<file path="src/rtl/duty_cycle_controller.sv">
// Duty-cycle setpoint controller driven by two push-buttons (up/down).
// Each button is synchronized, debounced, and run through a small
// press/auto-repeat state machine. Every event steps the duty value
// by STEP, and the result saturates at 0 and 255.
//
// Per-button state machine:
//   state  | meaning
//   IDLE   | button released (or both held); waiting for a press edge
//   DELAY  | press accepted; timing the hold before auto-repeat starts
//   REPEAT | auto-repeat active; one event per REPEAT_PERIOD cycles
module duty_cycle_controller #(
  parameter logic [23:0] DEBOUNCE_CYCLES = 24'd1000000,
  parameter logic [23:0] REPEAT_DELAY    = 24'd10000000,
  parameter logic [23:0] REPEAT_PERIOD   = 24'd2500000,
  parameter logic [7:0]  STEP            = 8'd25,
  parameter logic [7:0]  INIT_DUTY       = 8'd128
) (
  input  logic       Clock_in,
  input  logic       Reset,
  input  logic       Button_up,
  input  logic       Button_down,
  output logic [7:0] Duty_cycle,
  output logic       Duty_changed
);

  typedef enum logic [1:0] {IDLE, DELAY, REPEAT} btn_state_t;

  // Index 0 is the up button and index 1 is the down button.
  logic [1:0]  raw;
  logic [1:0]  sync1, sync2;
  logic [1:0]  deb, deb_prev;
  logic [23:0] db_cnt [2];
  btn_state_t  state [2];
  btn_state_t  state_nxt [2];
  logic [23:0] timer [2];
  logic [23:0] timer_nxt [2];
  logic [1:0]  evt;
  logic        both_held;
  logic [8:0]  sum_up;
  logic signed [8:0] diff_dn;
  logic [7:0]  duty_nxt;

  assign raw       = {Button_down, Button_up};
  assign both_held = deb[0] & deb[1];

  // Synchronize the raw buttons and debounce them. A mismatch only counts
  // while it is uninterrupted.
  always_ff @(posedge Clock_in or posedge Reset) begin
    if (Reset) begin
      sync1    <= '0;
      sync2    <= '0;
      deb      <= '0;
      deb_prev <= '0;
      for (int i = 0; i < 2; i++) db_cnt[i] <= '0;
    end else begin
      sync1    <= raw;
      sync2    <= sync1;
      deb_prev <= deb;
      for (int i = 0; i < 2; i++) begin
        if (sync2[i] == deb[i]) begin
          db_cnt[i] <= '0;
        end else if (db_cnt[i] == DEBOUNCE_CYCLES - 24'd1) begin
          deb[i]    <= sync2[i];
          db_cnt[i] <= '0;
        end else begin
          db_cnt[i] <= db_cnt[i] + 24'd1;
        end
      end
    end
  end

  // Register the per-button state and its hold/repeat down-counter.
  always_ff @(posedge Clock_in or posedge Reset) begin
    if (Reset) begin
      for (int i = 0; i < 2; i++) begin
        state[i] <= IDLE;
        timer[i] <= '0;
      end
    end else begin
      for (int i = 0; i < 2; i++) begin
        state[i] <= state_nxt[i];
        timer[i] <= timer_nxt[i];
      end
    end
  end

  // Compute the next state and timer, and raise a one-cycle event on a press,
  // when the hold delay expires, or on each repeat tick.
  always_comb begin
    evt = '0;
    for (int i = 0; i < 2; i++) begin
      state_nxt[i] = state[i];
      timer_nxt[i] = timer[i];
      if (both_held) begin
        // Holding both buttons is ambiguous, so park both machines until
        // one button is released and pressed again.
        state_nxt[i] = IDLE;
        timer_nxt[i] = '0;
      end else begin
        case (state[i])
          IDLE: begin
            if (deb[i] && !deb_prev[i]) begin
              evt[i]       = 1'b1;
              state_nxt[i] = DELAY;
              timer_nxt[i] = REPEAT_DELAY - 24'd1;
            end
          end
          DELAY: begin
            if (!deb[i]) begin
              state_nxt[i] = IDLE;
              timer_nxt[i] = '0;
            end else if (timer[i] == 24'd0) begin
              evt[i]       = 1'b1;
              state_nxt[i] = REPEAT;
              timer_nxt[i] = REPEAT_PERIOD - 24'd1;
            end else begin
              timer_nxt[i] = timer[i] - 24'd1;
            end
          end
          REPEAT: begin
            if (!deb[i]) begin
              state_nxt[i] = IDLE;
              timer_nxt[i] = '0;
            end else if (timer[i] == 24'd0) begin
              evt[i]       = 1'b1;
              timer_nxt[i] = REPEAT_PERIOD - 24'd1;
            end else begin
              timer_nxt[i] = timer[i] - 24'd1;
            end
          end
          default: begin
            state_nxt[i] = IDLE;
            timer_nxt[i] = '0;
          end
        endcase
      end
    end
  end

  assign sum_up  = {1'b0, Duty_cycle} + {1'b0, STEP};
  assign diff_dn = $signed({1'b0, Duty_cycle}) - $signed({1'b0, STEP});

  // Apply a saturating step. Simultaneous up and down events cancel out.
  always_comb begin
    duty_nxt = Duty_cycle;
    case (evt)
      2'b01:   duty_nxt = sum_up[8] ? 8'hFF : sum_up[7:0];
      2'b10:   duty_nxt = diff_dn[8] ? 8'h00 : diff_dn[7:0];
      default: duty_nxt = Duty_cycle;
    endcase
  end

  // Register the duty value and pulse Duty_changed only on a real change.
  always_ff @(posedge Clock_in or posedge Reset) begin
    if (Reset) begin
      Duty_cycle   <= INIT_DUTY;
      Duty_changed <= 1'b0;
    end else begin
      Duty_cycle   <= duty_nxt;
      Duty_changed <= (duty_nxt != Duty_cycle);
    end
  end

endmodule

</file>
<file path="config.mk">
export PLATFORM = ihp-sg13g2
export DESIGN_NAME = duty_cycle_controller
export DESIGN_NICKNAME = d
export VERILOG_FILES = /design/src/rtl/duty_cycle_controller.sv
export SDC_FILE = /design/constraint.sdc
export NUM_CORES = 1
export LEC_CHECK = 0
export BUFFER_PORTS_ARGS = -buffer_cell sg13g2_buf_2
export CAP_MARGIN = 30
export CORE_MARGIN = 24
export CORE_UTILIZATION = 56
export DETAILED_ROUTE_END_ITERATION = 6
export PLACE_DENSITY = 0.81
export REMOVE_ABC_BUFFERS = 1
export SETUP_SLACK_MARGIN = 0.3
export SYNTH_ARGS = -nofsm -noshare
export SYNTH_HDL_FRONTEND = slang
export SYNTH_SLANG_ARGS = --single-unit
</file>
<file path="constraint.sdc">
create_clock -name Clock_in -period 2.5 [get_ports Clock_in]
set_input_delay 0.125 -clock Clock_in [delete_from_list [all_inputs] [get_ports Clock_in]]
set_output_delay 0.125 -clock Clock_in [all_outputs]
set_load 0.005 [all_outputs]
</file>
==> qor.json, run 1 <==
{
  "final_period_minus_worst_setup_slack": {"value": 1.961, "unit": "ns"},
  "route.detailed.wl_per_inst": {"value": 23.66, "unit": "um"},
  "finalSetupViolCount": {"value": 0},
  "firstDrtPassIters": {"value": 4},
  "timing.critical_path.mode_cell": {"value": "and4_1"},
  "routed_wirelength": {"value": 18.60, "unit": "mm"},
  "crit_fanout": {"value": 8},
  "tritoncts.num_buffers": {"value": 49},
  "critPathBufInv": {"value": 0},
  "die_w": {"value": 190.9, "unit": "um"},
  "gpl.final_weighted_congestion": {"value": 0.4927},
  "synth_top_area_frac": {"value": 0.5012},
  "total_leakage_power": {"value": 0.5226, "unit": "uW"},
  "pwr-share-comb": {"value": 0.009},
  "fp.dieArea": {"value": 36440, "unit": "um^2"},
  "drc_errors": {"value": 0},
  "slew_worst_pin": {"value": 0.4682, "unit": "ns"},
  "cts_tree": {"value": "done"},
  "metal4_length": {"value": 841, "unit": "um"},
  "rr_endpoint": {"value": "db_cnt[22]"},
  "number_of_max_fanout_violations_in_the_final_report": {"value": 1},
  "postRouteAntennaNets": {"value": 0},
  "layout.cells.most_common_list": {"value": "117 x dfrbpq_1, 97 x nor2_1, 77 x o21ai_1"},
  "fin_worst_skew": {"value": 0.01139, "unit": "ns"},
  "final_cell_area": {"value": 13070, "unit": "um^2"},
  "synth.avg_cell_area": {"value": 15.99, "unit": "um^2"},
  "intPower": {"value": 4464, "unit": "uW"},
  "cellPowerDensity": {"value": 401.2, "unit": "nW/um^2"},
  "post-place-cells": {"value": 724},
  "syn_area": {"value": 11440, "unit": "um^2"},
  "timing.hold.worst.class": {"value": "in -> async"},
  "dp_hpwl": {"value": 12.91, "unit": "mm"},
  "critical-path-top-delay-family": {"value": "simple AND/OR/NAND/NOR gates"},
  "rsz0062_at_grt": {"value": "false"},
  "cts_max_path_buffers": {"value": 3},
  "wirelength_metal2": {"value": 9.745, "unit": "mm"},
  "post_layout_nonfiller_instances": {"value": 786},
  "power.share.clock": {"value": 0.504},
  "wire_length_of_the_first_global_routing_pass": {"value": 31.45, "unit": "mm"},
  "worst_skew_pair.late_latency": {"value": 0.37, "unit": "ns"},
  "cts.repair_timing.setup_buffer_count": {"value": 0},
  "fp.coreArea": {"value": 19940, "unit": "um^2"},
  "n_fill_cell": {"value": 947},
  "slowest_delay": {"value": 0.41, "unit": "ns"},
  "synthesis_warnings": {"value": 1},
  "worst_ep_arrival": {"value": 2.20, "unit": "ns"},
  "status": {"value": "complete, but fails checks"},
  "ws_path_type": {"value": "reg -> reg"},
  "first_global_vias": {"value": 5230},
  "worst_ir_drop_vdd": {"value": 0.004494, "unit": "V"},
  "cts_root_buffer": {"value": "buf_8"},
  "floorplan.die.height": {"value": 190.9, "unit": "um"},
  "grt.overflow.total": {"value": 0},
  "reg2reg_from": {"value": "db_cnt[0]"},
  "maxSlewHeadroom": {"value": 0.8133},
  "row_count": {"value": 37},
  "number_of_tap_cells_added_at_floorplan": {"value": 0},
  "post-synth-top-area-cell": {"value": "dfrbpq_1"},
  "post_route_cells_drive_above_1_share": {"value": 0.09288},
  "final-hold-violation-count": {"value": 0},
  "yosys_register_bits": {"value": 117},
  "drv.max_cap_violation_count": {"value": 0},
  "cp.depth": {"value": 7},
  "initial_core_utilization": {"value": 0.5736},
  "finalNetCount": {"value": 781},
  "clk_pin_slew": {"value": 0.02, "unit": "ns"},
  "netSwitchingPower": {"value": 779.8, "unit": "uW"},
  "detailed_place.area": {"value": 11470, "unit": "um^2"},
  "setup-tns-final": {"value": 0, "unit": "ns"},
  "syn-instance-count": {"value": 715},
  "top_level_ports": {"value": 13},
  "power.sequential.fraction": {"value": 0.487},
  "grt_usage": {"value": 0.07087},
  "synthToLayoutAreaGrowth": {"value": 14.29, "unit": "%"},
  "seq_area": {"value": 5732, "unit": "um^2"},
  "cp_cell_sequence": {"value": "and4_1 -> and4_1 -> nand4_1 -> nor4_2 -> nand3_1 -> xor2_1 -> nor2_1"},
  "antenna-diode-count": {"value": 0},
  "synth.lib_cells_used.distinct": {"value": 33},
  "violations": {"value": "fanout limit"},
  "reg2reg_slack": {"value": 0.54, "unit": "ns"},
  "first_iter_violations": {"value": 346},
  "postLayoutCoreUtil": {"value": 0.6556},
  "main_area_contributors_after_synthesis": {"value": "dfrbpq_1 50%, nor2_1 6.2%, o21ai_1 6.1%"},
  "fmax": {"value": 0.5101, "unit": "GHz"},
  "crit_path_top_delay_cell": {"value": "nor4_2"},
  "layout_commonest_cell": {"value": "dfrbpq_1"},
  "htree_levels": {"value": 5},
  "route.detailed.vias_per_inst": {"value": 6.768},
  "grt_max_degree": {"value": 17},
  "route.metal3.wl": {"value": 8.010, "unit": "mm"},
  "switching_share": {"value": 0.1487},
  "grt_antenna_before_repair": {"value": 0},
  "ys_seq_area_frac": {"value": 0.5012},
  "cp.required": {"value": 2.74, "unit": "ns"},
  "yosys_most_used_dff": {"value": "dfrbpq_1"},
  "worst_setup_path_start_kind": {"value": "register"},
  "routed_via_count": {"value": 5320},
  "setup.worst_path.end_class": {"value": "register"},
  "worst-r2r-cell-count": {"value": 7},
  "multi_input_area": {"value": 5077, "unit": "um^2"},
  "clock_sinks": {"value": 117},
  "final_worst_path_period_share": {"value": 0.7842},
  "port_buffers": {"value": 12},
  "slew_violations": {"value": 0}
}
[how the worst max path moves through the flow]
| stage | from | to | slack, ns |
|---|---|---|---|
| global route | db_cnt[0] | db_cnt[18] | 0.36 |
| detailed placement | db_cnt[1] | db_cnt[22] | 0.60 |
| floorplan | Reset | Duty_changed | 0.16 |
| finish | db_cnt[0] | db_cnt[22] | 0.54 |
| global placement | db_cnt[0] | db_cnt[19] | 0.70 |
| CTS | db_cnt[0] | db_cnt[22] | 0.57 |
[sequential cells by signal (all words and copies together), names as in the netlist]
name and flops:
deb_prev 2, Duty_changed 1, state 4, Duty_cycle 8, sync1 2, deb 2, sync2 2, timer 48
db_cnt 48
[routing by layer]
| metal | GRT usage | part of all wire | up-vias |
|---|---|---|---|
| Metal1 | - | - | 2671 |
| Metal2 | 0.1843 | 0.52 | 2455 |
| Metal3 | 0.1077 | 0.43 | 194 |
| Metal4 | 0 | 0.045 | 0 |
| Metal5 | 0 | 0 | - |
[what timing repair did]
action | 4_1_cts | 5_1_grt
gates resized for setup | 0 | 0
hold endpoints to repair | 2 | 0
hold buffers | 2 | 0
[cells in the mapped netlist, types with 11 or more instances]
library cell / instances
and2_1: 12
a221oi_1: 11
buf_2: 11
a21oi_1: 18
a22oi_1: 13
nand2b_1: 12
nor2b_1: 16
nor2_1: 97
nand2_1: 50
and4_1: 11
nor4_1: 15
nor3_1: 26
xnor2_1: 30
nand4_1: 16
dfrbpq_1: 117
inv_1: 46
xor2_1: 20
o21ai_1: 77
buf_1: 31
a21o_1: 22
nand3_1: 26
[layout make-up]
class,instances,share of cell area
clock inverters,11,0.004581
multi-input cells,507,0.3884
repair buffers,56,0.03429
clock buffers,49,0.1151
flip-flops and latches,117,0.4385
inverters,46,0.01916
[through the flow]
| step | hold WS, ns | total power [uW] | worst slack, ns |
|---|---|---|---|
| 3_5_place_dp | 0.1870 | 2618 | 0.5992 |
| 2_1_floorplan | 0.1572 | 2609 | 0.1617 |
| 6_report | 0.1470 | 5244 | 0.5395 |
| 4_1_cts | 0.1637 | 5261 | 0.5685 |
| 5_1_grt | 0.1777 | 5368 | 0.3639 |
| 3_3_place_gp | 0.1878 | 2615 | 0.7013 |
[power groups by stage]
stage / sequential (uW) / clock (uW) / combinational, uW
floorplan: 2580 / 0 / 28.7
global placement: 2570 / 0 / 45.2
detailed placement: 2570 / 0 / 47.1
CTS: 2550 / 2660 / 49.6
global route: 2550 / 2760 / 54.8
finish: 2550 / 2640 / 48.2
[worst reg2reg max path: stages (launching register included)]
cell	delay (ns)
dfrbpq_1	0.22
and4_1	0.22
and4_1	0.24
nand4_1	0.34
nor4_2	0.41
nand3_1	0.20
xor2_1	0.13
nor2_1	0.07
[cell families (layout without fill, tap and decap cells)]
group                  Yosys count  after routing  share of synthesized area
XOR/XNOR                        50             50                    0.06346
buffers and inverters           91            162                    0.05490
multiplexers                     6              6                   0.009520
AO/OA/AOI/OAI                  141            141                     0.1261
flip-flops                     117            117                     0.5012
AND/OR/NAND/NOR                310            310                     0.2448
(Power assumes the default switching activity.)
==> inputs of run 2 (changes only) <==
--- a/config.mk
+++ b/config.mk
@@ -5,6 +5,7 @@
 export SDC_FILE = /design/constraint.sdc
 export NUM_CORES = 1
 export LEC_CHECK = 0
+export ABC_AREA = 1
 export BUFFER_PORTS_ARGS = -buffer_cell sg13g2_buf_2
 export CAP_MARGIN = 30
 export CORE_MARGIN = 24
==> constraint.sdc (replaced) <==
create_clock -name Clock_in -period 1.8 [get_ports Clock_in]
set_input_delay 0.09 -clock Clock_in [delete_from_list [all_inputs] [get_ports Clock_in]]
set_output_delay 0.09 -clock Clock_in [all_outputs]
set_load 0.005 [all_outputs]
==> qor.json, run 2 <==
{
  "reg2reg_slack": {"value": -0.66, "unit": "ns"},
  "dp_hpwl": {"value": 13.39, "unit": "mm"},
  "firstDrtPassIters": {"value": 5},
  "clk_pin_slew": {"value": 0.03, "unit": "ns"},
  "violations": {"value": "fanout limit, setup timing"},
  "number_of_max_fanout_violations_in_the_final_report": {"value": 1},
  "first_iter_violations": {"value": 878},
  "wirelength_metal2": {"value": 15.09, "unit": "mm"},
  "synth.lib_cells_used.distinct": {"value": 33},
  "postRouteAntennaNets": {"value": 0},
  "wire_length_of_the_first_global_routing_pass": {"value": 42.29, "unit": "mm"},
  "route.metal3.wl": {"value": 10.58, "unit": "mm"},
  "ws_path_type": {"value": "reg -> reg"},
  "yosys.cell_count.top_type": {"value": "dfrbpq_1"},
  "timing.hold.worst.class": {"value": "in -> async"},
  "port_buffers": {"value": 12},
  "intPower": {"value": 6208, "unit": "uW"},
  "layout.cells.most_common_list": {"value": "250 x buf_1, 107 x dfrbpq_1, 95 x inv_1"},
  "setup.worst_path.end_class": {"value": "register"},
  "yosys_most_used_dff": {"value": "dfrbpq_1"},
  "worst_ir_drop_vdd": {"value": 0.007270, "unit": "V"},
  "totalPowerFinal": {"value": 7427, "unit": "uW"},
  "main_area_contributors_after_synthesis": {"value": "dfrbpq_1 53%, o21ai_1 7.5%, nor2_1 5.9%"},
  "initial_core_utilization": {"value": 0.5743},
  "routed_via_count": {"value": 7274},
  "fin_worst_skew": {"value": 0.008737, "unit": "ns"},
  "floorplan.die.height": {"value": 187.4, "unit": "um"},
  "fp.coreArea": {"value": 18940, "unit": "um^2"},
  "ys_seq_area_frac": {"value": 0.5269},
  "dp_worst_setup_slack": {"value": -0.2919, "unit": "ns"},
  "n_fill_cell": {"value": 564},
  "routed_wirelength": {"value": 31.78, "unit": "mm"},
  "first_global_vias": {"value": 6423},
  "tritoncts.num_buffers": {"value": 49},
  "cts_max_path_buffers": {"value": 3},
  "synth.avg_cell_area": {"value": 15.19, "unit": "um^2"},
  "fin_ws": {"value": -0.6646, "unit": "ns"},
  "rsz0062_at_grt": {"value": "true"},
  "biggestRegsByFlops": {"value": "db_cnt: 48 flops, timer: 48 flops, Duty_cycle: 8 flops"},
  "final_period_minus_worst_setup_slack": {"value": 2.465, "unit": "ns"},
  "status": {"value": "complete, but fails checks"},
  "grt_max_degree": {"value": 17},
  "slew_worst_pin": {"value": 0.3092, "unit": "ns"},
  "finalNetCount": {"value": 1083},
  "route.detailed.wl_per_inst": {"value": 29.21, "unit": "um"},
  "htree_levels": {"value": 5},
  "slew_violations": {"value": 0},
  "worst_ep_arrival": {"value": 2.71, "unit": "ns"},
  "cellPowerDensity": {"value": 480.1, "unit": "nW/um^2"},
  "final-hold-violation-count": {"value": 0},
  "pwr-share-comb": {"value": 0.012},
  "final.hold.worst_slack": {"value": 0.03963, "unit": "ns"},
  "yosys_register_bits": {"value": 117},
  "drv.max_cap_violation_count": {"value": 0},
  "die_w": {"value": 187.4, "unit": "um"},
  "cts_tree": {"value": "done"},
  "cts_root_buffer": {"value": "buf_8"},
  "worst_setup_path_start_kind": {"value": "register"},
  "row_count": {"value": 36},
  "gpl.final_weighted_congestion": {"value": 0.4612},
  "power.share.clock": {"value": 0.512},
  "crit_fanout": {"value": 7},
  "post_route_cells_drive_above_1_share": {"value": 0.2647},
  "worst_skew_pair.late_latency": {"value": 0.37, "unit": "ns"},
  "power.sequential.fraction": {"value": 0.477},
  "netSwitchingPower": {"value": 1218, "unit": "uW"},
  "yosys-top-cells-count": {"value": "117 x dfrbpq_1, 97 x inv_1, 90 x o21ai_1"},
  "synthesis_warnings": {"value": 1},
  "post-synth-top-area-cell": {"value": "dfrbpq_1"},
  "grt_usage": {"value": 0.1015},
  "synth_top_area_frac": {"value": 0.5269},
  "grt.overflow.total": {"value": 0},
  "detailed_place.area": {"value": 11910, "unit": "um^2"},
  "worst-r2r-cell-count": {"value": 17},
  "fp.dieArea": {"value": 35110, "unit": "um^2"},
  "finalSetupViolCount": {"value": 69},
  "drc_errors": {"value": 0},
  "syn-instance-count": {"value": 716},
  "switching_share": {"value": 0.1641},
  "grt_antenna_before_repair": {"value": 0},
  "total_leakage_power": {"value": 0.3827, "unit": "uW"},
  "post-place-cells": {"value": 860},
  "final_cell_area": {"value": 15470, "unit": "um^2"},
  "clock_sinks": {"value": 117},
  "fmax": {"value": 0.4057, "unit": "GHz"},
  "top_level_ports": {"value": 13},
  "seq_area": {"value": 5750, "unit": "um^2"},
  "syn_area": {"value": 10880, "unit": "um^2"},
  "number_of_tap_cells_added_at_floorplan": {"value": 0},
  "layout_commonest_cell": {"value": "buf_1"},
  "maxSlewHeadroom": {"value": 0.8767},
  "cp.required": {"value": 2.05, "unit": "ns"},
  "antenna-diode-count": {"value": 0},
  "route.detailed.vias_per_inst": {"value": 6.686},
  "rr_endpoint": {"value": "Duty_changed"},
  "multi_input_area": {"value": 4881, "unit": "um^2"},
  "metal4_length": {"value": 5.996, "unit": "mm"},
  "final_worst_path_period_share": {"value": 1.369},
  "post_layout_nonfiller_instances": {"value": 1088},
  "reg2reg_from": {"value": "timer[8]"},
  "synthToLayoutAreaGrowth": {"value": 42.18, "unit": "%"}
}
## run 2: how the worst max path moves through the flow
stage / from / to / slack (ns) / depth (start not counted)
after floorplan: Reset / Duty_changed / -0.50 / 1
after global placement: db_cnt[25] / db_cnt[47] / -0.13 / 24
after detailed placement: db_cnt[1] / db_cnt[23] / -0.29 / 23
after CTS: timer[24] / Duty_changed / -0.29 / 17
after global routing: timer[1] / Duty_changed / -0.79 / 20
final: timer[8] / Duty_changed / -0.66 / 17
## run 2: timing repair
action	4_1_cts	5_1_grt
cloned	0	0
pin swaps	29	44
gates resized for setup	76	110
hold buffers	2	0
endpoints found under the hold margin	2	0
setup endpoints to repair	62	83
setup buffers	118	48
## run 2: metrics by stage
| step | util | setup TNS (ns) |
|---|---|---|
| after floorplan | - | -61.22 |
| after global placement | 0.6287 | -0.7322 |
| after detailed placement | 0.6287 | -2.919 |
| after CTS | 0.7742 | -5.051 |
| after global routing | 0.8166 | -27.82 |
| final | 0.8166 | -19.51 |
## run 2: routing by layer
metal	up-vias	part of all wire	global-route usage
Metal5	-	0.0038	0
Metal4	21	0.19	0.01852
Metal3	770	0.33	0.1267
Metal2	3308	0.47	0.2805
Metal1	3175	-	-
## run 2: area by class of cell
| type | count | share of cell area |
|---|---|---|
| multi-input combinational | 482 | 0.3155 |
| clock buffer | 49 | 0.09724 |
| inverter | 101 | 0.03918 |
| timing repair buffer | 328 | 0.1724 |
| sequential | 117 | 0.3717 |
| clock inverter | 11 | 0.003871 |
## run 2: cells by family after synthesis
logic type             synth area share
AO/OA/AOI/OAI                    0.1019
XOR/XNOR                        0.02668
buffers and inverters           0.06688
flip-flops                       0.5269
multiplexers                   0.003336
AND/OR/NAND/NOR                  0.2744
## run 2: critical path, cell delays in order, from the launching register on
cell      delay, ns
dfrbpq_1       0.19
inv_1          0.07
nand2_1        0.09
nor2_2         0.09
nand4_1        0.14
buf_2          0.12
nor3_2         0.09
nand3_1        0.14
nor3_2         0.17
nand3_1        0.20
nor3_2         0.18
nand3_1        0.16
nand2_2        0.11
nand3_1        0.17
nand4_1        0.09
nand3_1        0.16
nor2_2         0.10
nand2_2        0.07
## run 2: power groups by stage
stage | sequential (uW) | clock (uW) | combinational, uW
2_1_floorplan | 3580 | 0 | 38.0
3_3_place_gp | 3560 | 0 | 66.9
3_5_place_dp | 3560 | 0 | 69.6
4_1_cts | 3540 | 3710 | 77.1
5_1_grt | 3540 | 3940 | 94.8
6_report | 3540 | 3800 | 87.6
